### config.mk
export PLATFORM = ihp-sg13g2
export DESIGN_NAME = spi_master_arbiter
export DESIGN_NICKNAME = d
export VERILOG_FILES = /design/src/rtl/spi_master_arbiter_pkg.sv /design/src/rtl/spi_rr_arbiter.sv /design/src/rtl/spi_master_arbiter.sv
export SDC_FILE = /design/constraint.sdc
export NUM_CORES = 1
export LEC_CHECK = 0
export BUFFER_PORTS_ARGS = -buffer_cell sg13g2_buf_1
export CAP_MARGIN = 40
export CELL_PAD_IN_SITES_DETAIL_PLACEMENT = 1
export CELL_PAD_IN_SITES_GLOBAL_PLACEMENT = 2
export CORE_AREA = 20 20 180 246
export DETAILED_ROUTE_END_ITERATION = 10
export DIE_AREA = 0 0 200 266
export GPL_ROUTABILITY_DRIVEN = 1
export HOLD_SLACK_MARGIN = 0.02
export PLACE_DENSITY_LB_ADDON = 0.12
export RECOVER_POWER = 25
export SYNTH_ARGS = -nofsm -noshare
export SYNTH_HDL_FRONTEND = slang
export SYNTH_HIERARCHICAL = 1
export SYNTH_SLANG_ARGS = --single-unit
### constraint.sdc
create_clock -name clk -period 1.72 [get_ports clk]
set_input_delay 0.172 -clock clk [delete_from_list [all_inputs] [get_ports clk]]
set_output_delay 0.172 -clock clk [all_outputs]
set_load 0.01 [all_outputs]
### src/rtl/spi_master_arbiter_pkg.sv
// ============================================================================
// Module   : spi_master_arbiter_pkg
// Brief    : Shared types and widths for the SPI master arbiter.
// Revision : 1.0 - initial release
// ============================================================================
`default_nettype none

package spi_master_arbiter_pkg;

    typedef enum logic [2:0] {
        IDLE = 3'd0,
        CFG  = 3'd1,
        XMIT = 3'd2,
        WAIT = 3'd3,
        RESP = 3'd4
    } state_t;

    localparam int PKT_SIZE_W = 6;
    localparam int CS_ADDR_W  = 32;

endpackage

`default_nettype wire

### src/rtl/spi_rr_arbiter.sv
// ============================================================================
// Module   : spi_rr_arbiter
// Brief    : One-hot arbiter whose search starts at a rotating pointer;
//            with RR_EN=0 the pointer is a constant 0 (fixed priority).
// Revision : 1.0 - initial release
// ============================================================================
`default_nettype none

module spi_rr_arbiter #(
    parameter int NREQ  = 4,
    parameter bit RR_EN = 1'b0,
    parameter int IDX_W = $clog2(NREQ)
) (
    input  logic             clk,
    input  logic             reset,
    input  logic [NREQ-1:0]  req,
    input  logic             update,
    input  logic [IDX_W-1:0] upd_idx,
    output logic [NREQ-1:0]  grant,
    output logic [IDX_W-1:0] ptr
);

    localparam int SW = IDX_W + 1;

    logic [IDX_W:0] w_pos;
    logic           w_found;

    // Walk the requesters in circular order starting at the pointer.
    always_comb begin
        grant   = '0;
        w_found = 1'b0;
        w_pos   = '0;
        for (int k = 0; k < NREQ; k++) begin
            w_pos = {1'b0, ptr} + SW'(k);
            if (w_pos >= SW'(NREQ)) begin
                w_pos = w_pos - SW'(NREQ);
            end
            if (!w_found && req[w_pos[IDX_W-1:0]]) begin
                grant[w_pos[IDX_W-1:0]] = 1'b1;
                w_found                 = 1'b1;
            end
        end
    end

    generate
        if (RR_EN) begin : g_rr_ptr
            always_ff @(posedge clk or posedge reset) begin
                if (reset) begin
                    ptr <= '0;
                end else if (update) begin
                    ptr <= (upd_idx == IDX_W'(NREQ - 1)) ? '0 : upd_idx + IDX_W'(1);
                end
            end
        end else begin : g_fixed_ptr
            logic unused_upd;
            assign unused_upd = ^{clk, reset, update, upd_idx};
            assign ptr        = '0;
        end
    endgenerate

endmodule

`default_nettype wire

### src/rtl/spi_master_arbiter.sv
// ============================================================================
// Module   : spi_master_arbiter
// Brief    : Shares one spi_master among NREQ requesters; sequences the
//            size/chip-select writes, the data push and the response.
//            Define SPI_MASTER_ARBITER_RR_EN for round-robin arbitration.
// Revision : 1.0 - initial release
// ============================================================================
`default_nettype none

module spi_master_arbiter
    import spi_master_arbiter_pkg::*;
#(
    parameter int NREQ  = 4,
    parameter int NBITS = 32
) (
    input  logic                       clk,
    input  logic                       reset,
    input  logic [NREQ-1:0]            req_val,
    output logic [NREQ-1:0]            req_rdy,
    input  logic [NREQ*NBITS-1:0]      req_msg,
    input  logic [NREQ*PKT_SIZE_W-1:0] req_pkt_size,
    output logic [NREQ-1:0]            resp_val,
    input  logic [NREQ-1:0]            resp_rdy,
    output logic [NBITS-1:0]           resp_msg,
    output logic                       spi_pkt_size_val,
    input  logic                       spi_pkt_size_rdy,
    output logic [31:0]                spi_pkt_size_msg,
    output logic                       spi_cs_addr_val,
    input  logic                       spi_cs_addr_rdy,
    output logic [CS_ADDR_W-1:0]       spi_cs_addr_msg,
    output logic                       spi_recv_val,
    input  logic                       spi_recv_rdy,
    output logic [NBITS-1:0]           spi_recv_msg,
    input  logic                       spi_send_val,
    output logic                       spi_send_rdy,
    input  logic [NBITS-1:0]           spi_send_msg
);

    localparam int IDX_W = $clog2(NREQ);
`ifdef SPI_MASTER_ARBITER_RR_EN
    localparam bit RR_EN = 1'b1;
`else
    localparam bit RR_EN = 1'b0;
`endif

    state_t                r_state;
    state_t                w_state_nxt;
    logic [IDX_W-1:0]      r_idx;
    logic [NREQ-1:0]       r_grant;
    logic [NBITS-1:0]      r_data;
    logic [PKT_SIZE_W-1:0] r_size;
    logic [NBITS-1:0]      r_resp;
    logic                  r_size_done;
    logic                  r_cs_done;

    logic [NREQ-1:0]       w_grant;
    logic [IDX_W-1:0]      w_ptr_unused;
    logic [IDX_W-1:0]      w_grant_idx;
    logic [NBITS-1:0]      w_grant_word;
    logic [PKT_SIZE_W-1:0] w_grant_size;
    logic                  w_accept;
    logic                  w_size_fire;
    logic                  w_cs_fire;
    logic                  w_send_fire;
    logic                  w_resp_fire;

    spi_rr_arbiter #(
        .NREQ  (NREQ),
        .RR_EN (RR_EN),
        .IDX_W (IDX_W)
    ) u_arb (
        .clk     (clk),
        .reset   (reset),
        .req     (req_val),
        .update  (w_resp_fire),
        .upd_idx (r_idx),
        .grant   (w_grant),
        .ptr     (w_ptr_unused)
    );

    always_comb begin
        w_grant_idx  = '0;
        w_grant_word = '0;
        w_grant_size = '0;
        for (int i = 0; i < NREQ; i++) begin
            if (w_grant[i]) begin
                w_grant_idx  = IDX_W'(i);
                w_grant_word = req_msg[i*NBITS +: NBITS];
                w_grant_size = req_pkt_size[i*PKT_SIZE_W +: PKT_SIZE_W];
            end
        end
    end

    // Fire strobes come from state and inputs only, never from the outputs.
    assign w_accept    = (r_state == IDLE) && (|(w_grant & req_val));
    assign w_size_fire = (r_state == CFG) && !r_size_done && spi_pkt_size_rdy;
    assign w_cs_fire   = (r_state == CFG) && !r_cs_done && spi_cs_addr_rdy;
    assign w_send_fire = (r_state == WAIT) && spi_send_val;
    assign w_resp_fire = (r_state == RESP) && (|(r_grant & resp_rdy));

    always_ff @(posedge clk or posedge reset) begin
        if (reset) begin
            r_state <= IDLE;
        end else begin
            r_state <= w_state_nxt;
        end
    end

    always_comb begin
        w_state_nxt      = r_state;
        req_rdy          = '0;
        resp_val         = '0;
        spi_pkt_size_val = 1'b0;
        spi_cs_addr_val  = 1'b0;
        spi_recv_val     = 1'b0;
        spi_send_rdy     = 1'b0;
        case (r_state)
            IDLE: begin
                req_rdy = w_grant;
                if (w_accept) w_state_nxt = CFG;
            end
            CFG: begin
                spi_pkt_size_val = !r_size_done;
                spi_cs_addr_val  = !r_cs_done;
                if ((r_size_done || w_size_fire) && (r_cs_done || w_cs_fire)) begin
                    w_state_nxt = XMIT;
                end
            end
            XMIT: begin
                spi_recv_val = 1'b1;
                if (spi_recv_rdy) w_state_nxt = WAIT;
            end
            WAIT: begin
                spi_send_rdy = 1'b1;
                if (w_send_fire) w_state_nxt = RESP;
            end
            RESP: begin
                resp_val = r_grant;
                if (w_resp_fire) w_state_nxt = IDLE;
            end
            default: w_state_nxt = IDLE;
        endcase
    end

    always_ff @(posedge clk or posedge reset) begin
        if (reset) begin
            r_idx       <= '0;
            r_grant     <= '0;
            r_data      <= '0;
            r_size      <= '0;
            r_resp      <= '0;
            r_size_done <= 1'b0;
            r_cs_done   <= 1'b0;
        end else begin
            if (w_accept) begin
                r_idx       <= w_grant_idx;
                r_grant     <= w_grant;
                r_data      <= w_grant_word;
                r_size      <= (w_grant_size == '0) ? PKT_SIZE_W'(NBITS) : w_grant_size;
                r_size_done <= 1'b0;
                r_cs_done   <= 1'b0;
            end
            if (w_size_fire) r_size_done <= 1'b1;
            if (w_cs_fire)   r_cs_done   <= 1'b1;
            if (w_send_fire) r_resp      <= spi_send_msg;
        end
    end

    assign resp_msg         = r_resp;
    assign spi_recv_msg     = r_data;
    assign spi_pkt_size_msg = 32'(r_size);
    assign spi_cs_addr_msg  = CS_ADDR_W'(r_idx);

endmodule

`default_nettype wire

==> flow_metrics.tcl, run 1 <==
set metrics [dict create \
    p_per_area_nw_per_um2 739 \
    power_frac_comb_pct 24.8 \
    area_growth_pct 32.1 \
    initial_core_util_pct 23.5 \
    crit_buf_inv 5 \
    vias 4290 \
    status "finished with violations" \
    place_area_um2 10200 \
    grt_use_total_pct 7.11 \
    wirelength_um 29100 \
    grt_pass1_vias 4953 \
    drv_fanout 1 \
    cpMostUsedCell "buf_1" \
    die_x_um 200 \
    hp-class "primary input to flop" \
    switching_share_pct 24.4 \
    p_leak_nw 1530 \
    postCtsSetupRepairBufs 0 \
    critPathRequiredTime_ns 1.55 \
    worstMarginPinSlew_ns 0.279 \
    dp_hpwl_um 25100 \
    cts_root_buf "buf_8" \
    failed_checks "fanout limit" \
    nWellTaps 0 \
    cts_buffer_depth 2 \
    period_minus_slack_ns 1.41 \
    htree_levels 4 \
    maxCapViolCount 0 \
    finalWeightedCongestion 0.613 \
    cts.sinks 81 \
    ir_drop_mv 13.1 \
    instances_no_fill 789 \
    n_fill_cell 2651 \
    boundaryPins 338 \
    setup_viol 0 \
    holdCritStartpoint "spi_cs_addr_rdy" \
    via_per_inst 5.44 \
    crit_arrival_ns 1.24 \
    synth_cells 446 \
    drt_first_pass_iters 4 \
    final_max_slew_viol_count 0 \
    cpMaxStageDelayCell "nor4_2" \
    drive_gt1_share_pct 4.82 \
    die-area_um2 53200 \
    path_delay_family "buffers and inverters" \
    synth_area_um2 8370 \
    num_rows 59 \
    cp-startpoint "req_val[1]" \
    p_seq_share_pct 49.4 \
    period_share_pct 82.1 \
    drcViolationCount 0 \
    max_stage_delay_ns 0.21 \
    grt_start_max_net_pins 17 \
    detail_route.wl_per_cell_um 36.9 \
    p_switching_mw 1.99 \
    critPathMaxFanout 6 \
    skew_ns 0.00355 \
    fin_area_um2 11100 \
    p_clk_share_pct 25.8 \
    grt-ovfl-total 0 \
    multi_input_area_um2 3120 \
    slew_headroom_pct 88.9 \
    ys_warn_count 4 \
    dp_cells 757 \
    fmax_ghz 0.709 \
    worstPathCellList "buf_1 -> nor4_2 -> buf_1 -> buf_1 -> buf_1 -> and2_1 -> buf_1" \
    reg2reg_from "r_state[0]" \
    crit_type "primary input to primary output" \
    antenna_found_initial 0 \
    seqCellArea_um2 3970 \
    nets 974 \
    end_kind "primary output" \
    drt_iter0_markers 125 \
    avgSynthCellArea_um2 18.8 \
    ant_nets 0 \
    rsz0062_at_grt "false" \
    p_int_mw 6.18 \
    hold_viol 0 \
    postCtsHoldBufs 0 \
    clk_latency_ns 0.29 \
    start_kind "primary input" \
    grt_pass1_wl_um 40500 \
    diodes 0 \
    clk_pin_slew_worst_paths_ns 0.03 \
    numCtsBuffers 17 \
    die_height_um 266 \
    cts_resized 0 \
    fp.coreArea_um2 35600 \
    numPortBuffers 281 \
    cts_tree "built" \
]
-- sequential cells by signal (all words and copies together), names as in the netlist --
name	cells
spi_recv_msg	32
r_idx	2
r_grant	4
r_size_done	1
resp_msg	32
r_size	6
r_state	3
r_cs_done	1
-- placed cells by master (no fill, tap or decap), drive strengths merged --
master and n:
or3 1, nor4 1, dfrbpq 81, a21oi 6, a22oi 74, mux2 68
nand3b 2, a221oi 1, and3 1, mux4 1, nor3 6, tielo 56
nand4 1, o21ai 49, nor2b 5, nand2 12, a21o 1, nand2b 5
inv 37, and2 12, or2 1, buf 361, nand3 4, nor2 3
-- tightest hold or removal path: cells and delay by family --
| kind | cells | cell delay (ns) |
|---|---|---|
| buffers and inverters | 2 | 0.10 |
| AO/OA/AOI/OAI | 1 | 0.06 |
-- per-stage QoR --
stage | hold slack (ns) | setup WS, ns | utilization (%) | power, mW | setup TNS, ns
after global routing | 0.0380 | 0.171 | 31.0 | 8.59 | 0
final | 0.0659 | 0.309 | 31.0 | 8.17 | 0
after CTS | 0.0386 | 0.266 | 31.0 | 8.29 | 0
after global placement | 0.277 | 0.108 | 28.7 | 6.10 | 0
after floorplan | 0.263 | 0.515 | - | 5.31 | 0
after detailed placement | 0.284 | -0.00302 | 28.7 | 6.13 | -0.00302
-- per-layer routing --
| layer | wire length (um) | vias up | global-route usage (%) |
|---|---|---|---|
| Metal1 | - | 2244 | - |
| Metal2 | 13800 | 2026 | 15.8 |
| Metal3 | 15200 | 20 | 12.9 |
| Metal4 | 81 | 0 | 0 |
| Metal5 | 0 | - | 0 |
-- worst paths after layout --
check | end | slack (ns) | cells after the start
min reg2reg | r_size[3] | 0.29 | 2
min | r_cs_done | 0.07 | 3
max in group asynchronous | r_size[1] | 0.94 | 4
max reg2reg | resp_msg[22] | 0.41 | 5
min in group asynchronous | resp_msg[27] | 0.22 | 2
max | req_rdy[3] | 0.31 | 7
-- power by group through the flow --
stage               Combinational (mW)  Clock [mW]  Sequential (mW)
finish                            2.03        2.11             4.04
global route                      2.23        2.24             4.12
CTS                               2.07        2.17             4.05
detailed placement                2.06           0             4.07
global placement                  2.05           0             4.05
floorplan                         1.14           0             4.17
-- layout make-up --
type                    count  share of cell area, %
multi-input cells         254                   28.3
clock buffers              17                   6.78
clock inverters            15                  0.739
inverters                  22                   1.10
repair buffers            344                   23.5
tie cells                  56                   3.68
flip-flops and latches     81                   35.9
Power figures use the tool's default switching activity.
==> inputs of run 2 (changes only) <==
CORE_AREA = 20 20 171 233   (was 20 20 180 246)
DIE_AREA = 0 0 191 253   (was 0 0 200 266)
clock period = 1.45 ns   (was 1.72 ns; I/O delays follow)
==> flow_metrics.tcl, run 2 (synthesized netlist as in run 1, its figures left out) <==
set metrics [dict create \
    status "finished with violations" \
    failed_checks "fanout limit" \
    grt_pass1_wl_um 41200 \
    numPortBuffers 281 \
    p_leak_nw 1230 \
    worstPathCellList "nor2b_1 -> and2_1 -> and2_1 -> buf_8 -> buf_1 -> mux2_1" \
    boundaryPins 338 \
    cts.sinks 81 \
    die-area_um2 48300 \
    finalWeightedCongestion 0.621 \
    worstMarginPinSlew_ns 0.265 \
    critPathMaxFanout 7 \
    crit_buf_inv 2 \
    area_growth_pct 38.4 \
    cts_buffer_depth 2 \
    slew_headroom_pct 89.4 \
    num_rows 55 \
    grt_pass1_vias 4961 \
    wl_metal4_um 207 \
    nWellTaps 0 \
    cts_root_buf "buf_8" \
    ff2ff_path_depth 6 \
    cts_resized 0 \
    initial_core_util_pct 26.7 \
    hold_viol 0 \
    end_kind "flop" \
    cpMaxStageDelayCell "dfrbpq_1" \
    drive_gt1_share_pct 5.08 \
    p_per_area_nw_per_um2 843 \
    max_stage_delay_ns 0.26 \
    grt_use_total_pct 7.98 \
    die_x_um 191 \
    rsz0062_at_grt "false" \
    maxCapViolCount 0 \
    reg2reg_setup_slack_ns 0.18 \
    postCtsSetupRepairBufs 0 \
    die_height_um 253 \
    reg2reg_from "r_state[0]" \
    dp_slack_ns -0.122 \
    antenna_found_initial 0 \
    fp.coreArea_um2 31300 \
    detail_route.wl_per_cell_um 35.8 \
    diodes 0 \
    start_kind "flop" \
    final_common_cell "buf_1" \
    setup_slack_ns 0.176 \
    fmax_ghz 0.785 \
    cp-startpoint "r_state[0]" \
    cpMostUsedCell "and2_1" \
    vias 4495 \
    wl_metal3_um 13600 \
    dp_cells 769 \
    via_per_inst 5.44 \
    drcViolationCount 0 \
    whs_ns 0.0403 \
    reg2reg_to "resp_msg[31]" \
    cts_tree "built" \
    crit_cells 6 \
    skew_ns 0.0102 \
    clk_latency_ns 0.30 \
    crit_type "flop to flop" \
    drv_fanout 1 \
    path_delay_family "simple AND/OR/NAND/NOR gates" \
    htree_levels 4 \
    drt_iter0_markers 163 \
    cp-endpoint "resp_msg[31]" \
    drt_first_pass_iters 4 \
    dp_hpwl_um 25300 \
    top_layer "Metal4" \
    crit_arrival_ns 1.45 \
    grt-ovfl-total 0 \
    ir_drop_mv 9.89 \
    clk_pin_slew_worst_paths_ns 0.03 \
    ant_nets 0 \
    p_total_mw 9.77 \
    setup_viol 0 \
    numCtsBuffers 17 \
    wl_metal2_um 15800 \
    hp-class "primary input to flop" \
    period_minus_slack_ns 1.27 \
    period_share_pct 87.8 \
    final_max_slew_viol_count 0 \
    grt_start_max_net_pins 17 \
    instances_no_fill 827 \
    wirelength_um 29600 \
    nets 1012 \
    critPathRequiredTime_ns 1.63 \
    mostFrequentLayoutCells "buf_1 (340), dfrbpq_1 (81), a22oi_1 (74), mux2_1 (68), tielo (56)" \
]
[run 2: timing repair]
item	in CTS	in global routing
hold buffers	5	21
endpoints found under the setup margin	0	0
endpoints found under the hold margin	5	21
[run 2: worst min-delay path by stage]
stage	startpoint	endpoint	slack, ns	cells after the start
5_1_grt	spi_send_msg[12]	resp_msg[12]	0.02	2
6_report	spi_send_msg[2]	resp_msg[2]	0.04	2
2_1_floorplan	spi_cs_addr_rdy	r_cs_done	0.26	2
3_3_place_gp	r_size[3]	r_size[3]	0.27	2
4_1_cts	spi_send_msg[2]	resp_msg[2]	0.02	2
3_5_place_dp	r_size[3]	r_size[3]	0.28	2
[run 2: area by class of cell]
cell class                      instances  area, um2
Timing Repair Buffer                  382       3140
Clock buffer                           17        749
Sequential cell                        81       3970
Clock inverter                         15       81.6
Inverter                               22        122
Tie cell                               56        406
Fill cell                            2287      19700
Multi-Input combinational cell        254       3120
[run 2: worst reg2reg max path, stage by stage, from the launching register on]
cell and delay, ns:
dfrbpq_1 0.26, nor2b_1 0.17, and2_1 0.12, and2_1 0.18, buf_8 0.13, buf_1 0.11, mux2_1 0.18
[run 2: layer usage]
metal	track usage, %	up-vias
Metal5	0	-
Metal4	0	0
Metal3	12.8	49
Metal2	19.9	2126
Metal1	-	2320
[run 2: metrics by stage]
stage	cell area (um2)	TNS, ns	utilization [%]
after detailed placement	10300	-0.159	33.0
after global placement	10300	-0.156	33.0
final	11600	0	37.0
after global routing	11600	0	37.0
after CTS	11200	0	35.9
after floorplan	8770	0	-
[run 2: power by group]
group	switching (mW)	total, mW	internal (mW)
registers	0.365	4.81	4.45
clock network	0.791	2.47	1.68
logic	1.22	2.48	1.26
total	2.38	9.77	7.38
==> inputs of run 3 (changes only) <==
CORE_AREA = 20 20 165 226   (was 20 20 171 233)
DIE_AREA = 0 0 185 246   (was 0 0 191 253)
clock period = 1.55 ns   (was 1.45 ns; I/O delays follow)
==> flow_metrics.tcl, run 3 (synthesized netlist as in run 1, its figures left out) <==
set metrics [dict create \
    status "finished with violations" \
    failed_checks "fanout limit" \
    ff2ff_path_depth 5 \
    drive_gt1_share_pct 4.38 \
    worstMarginPinSlew_ns 0.308 \
    p_clk_share_pct 25.6 \
    grt_use_total_pct 8.24 \
    cts.sinks 81 \
    die-area_um2 45500 \
    p_int_mw 6.84 \
    maxCapViolCount 0 \
    dp_slack_ns 0.0297 \
    p_per_area_nw_per_um2 816 \
    skew_ns 0.00602 \
    drv_fanout 1 \
    diodes 0 \
    period_minus_slack_ns 1.32 \
    hold_end "resp_msg[1]" \
    grt-ovfl-total 0 \
    nets 984 \
    detail_route.wl_per_cell_um 35.5 \
    p_switching_mw 2.18 \
    htree_levels 4 \
    crit_type "flop to flop" \
    start_kind "flop" \
    reg2reg_to "resp_msg[19]" \
    antenna_found_initial 0 \
    finalSetupTns_ns 0 \
    end_kind "flop" \
    setup_slack_ns 0.234 \
    via_per_inst 5.47 \
    hp-class "primary input to flop" \
    cts_tree "built" \
    numPortBuffers 281 \
    final_max_slew_viol_count 0 \
    wirelength_um 28400 \
    slew_headroom_pct 87.7 \
    holdPathStages 2 \
    drcViolationCount 0 \
    ant_nets 0 \
    power_frac_comb_pct 24.8 \
    fp.coreArea_um2 28900 \
    clk_pin_slew_worst_paths_ns 0.03 \
    switching_share_pct 24.2 \
    drt_iter0_markers 231 \
    setup_viol 0 \
    cts_root_buf "buf_8" \
    cts_resized 0 \
    nWellTaps 0 \
    grt_pass1_vias 5032 \
    reg2reg_setup_slack_ns 0.23 \
    area_growth_pct 32.2 \
    p_seq_share_pct 49.7 \
    boundaryPins 338 \
    hold_viol 0 \
    cts_buffer_depth 2 \
    num_rows 53 \
    critPathMaxFanout 8 \
    ir_drop_mv 12.7 \
    dp_cells 767 \
    postCtsHoldBufs 0 \
    die_height_um 246 \
    initial_core_util_pct 28.9 \
    dp_hpwl_um 24900 \
    period_share_pct 84.9 \
    critPathRequiredTime_ns 1.73 \
    vias 4371 \
    numCtsBuffers 17 \
    clk_latency_ns 0.30 \
    holdCritStartpoint "spi_send_msg[1]" \
    grt_pass1_wl_um 40400 \
    finalWeightedCongestion 0.614 \
    postCtsSetupRepairBufs 0 \
    mostFrequentLayoutCells "buf_1 (345), dfrbpq_1 (81), a22oi_1 (74), mux2_1 (68), tielo (56)" \
    fmax_ghz 0.760 \
    grt_start_max_net_pins 17 \
    final_common_cell "buf_1" \
    p_leak_nw 1100 \
    die_x_um 185 \
    instances_no_fill 799 \
    crit_arrival_ns 1.49 \
    reg2reg_from "r_state[0]" \
    rsz0062_at_grt "false" \
    drt_first_pass_iters 4 \
]
## run 3: how the worst max path moves through the flow
stage | startpoint | endpoint | depth (start not counted)
5_1_grt | r_state[0] | resp_msg[19] | 5
6_report | r_state[0] | resp_msg[19] | 5
4_1_cts | r_state[0] | resp_msg[19] | 5
2_1_floorplan | req_val[2] | r_size[5] | 8
3_3_place_gp | req_val[2] | spi_recv_msg[18] | 11
3_5_place_dp | req_val[2] | spi_recv_msg[28] | 8
## run 3: metal layers
layer | routed length (um) | vias up | GRT usage [%]
Metal5 | 0 | - | 0
Metal3 | 13800 | 58 | 13.9
Metal4 | 547 | 0 | 0.194
Metal1 | - | 2261 | -
Metal2 | 14000 | 2052 | 19.3
## run 3: power by group through the flow
stage	registers, mW	clock network [mW]	logic (mW)
after global placement	4.49	0	2.27
after global routing	4.57	2.44	2.48
after detailed placement	4.52	0	2.28
after floorplan	4.63	0	1.26
after CTS	4.50	2.35	2.29
final	4.48	2.31	2.24
## run 3: stage by stage
step           area [um2]  power [mW]  hold slack (ns)  util (%)
2_1_floorplan        8770        5.89            0.263         -
3_3_place_gp        10200        6.76            0.274      35.4
3_5_place_dp        10200        6.80            0.280      35.4
4_1_cts             11100        9.15           0.0248      38.2
5_1_grt             11100        9.49           0.0226      38.2
6_report            11100        9.02           0.0470      38.2
## run 3: layout make-up
type / count / area (um2)
Multi-Input combinational cell: 254 / 3120
Sequential cell: 81 / 3970
Tie cell: 56 / 406
Clock buffer: 17 / 749
Fill cell: 2149 / 17900
Timing Repair Buffer: 354 / 2610
Inverter: 22 / 122
Clock inverter: 15 / 81.6
## run 3: critical path, stage by stage (launching register included)
cell	delay, ns
dfrbpq_1	0.25
nor2b_1	0.16
and2_1	0.11
and2_1	0.21
buf_1	0.25
mux2_1	0.21
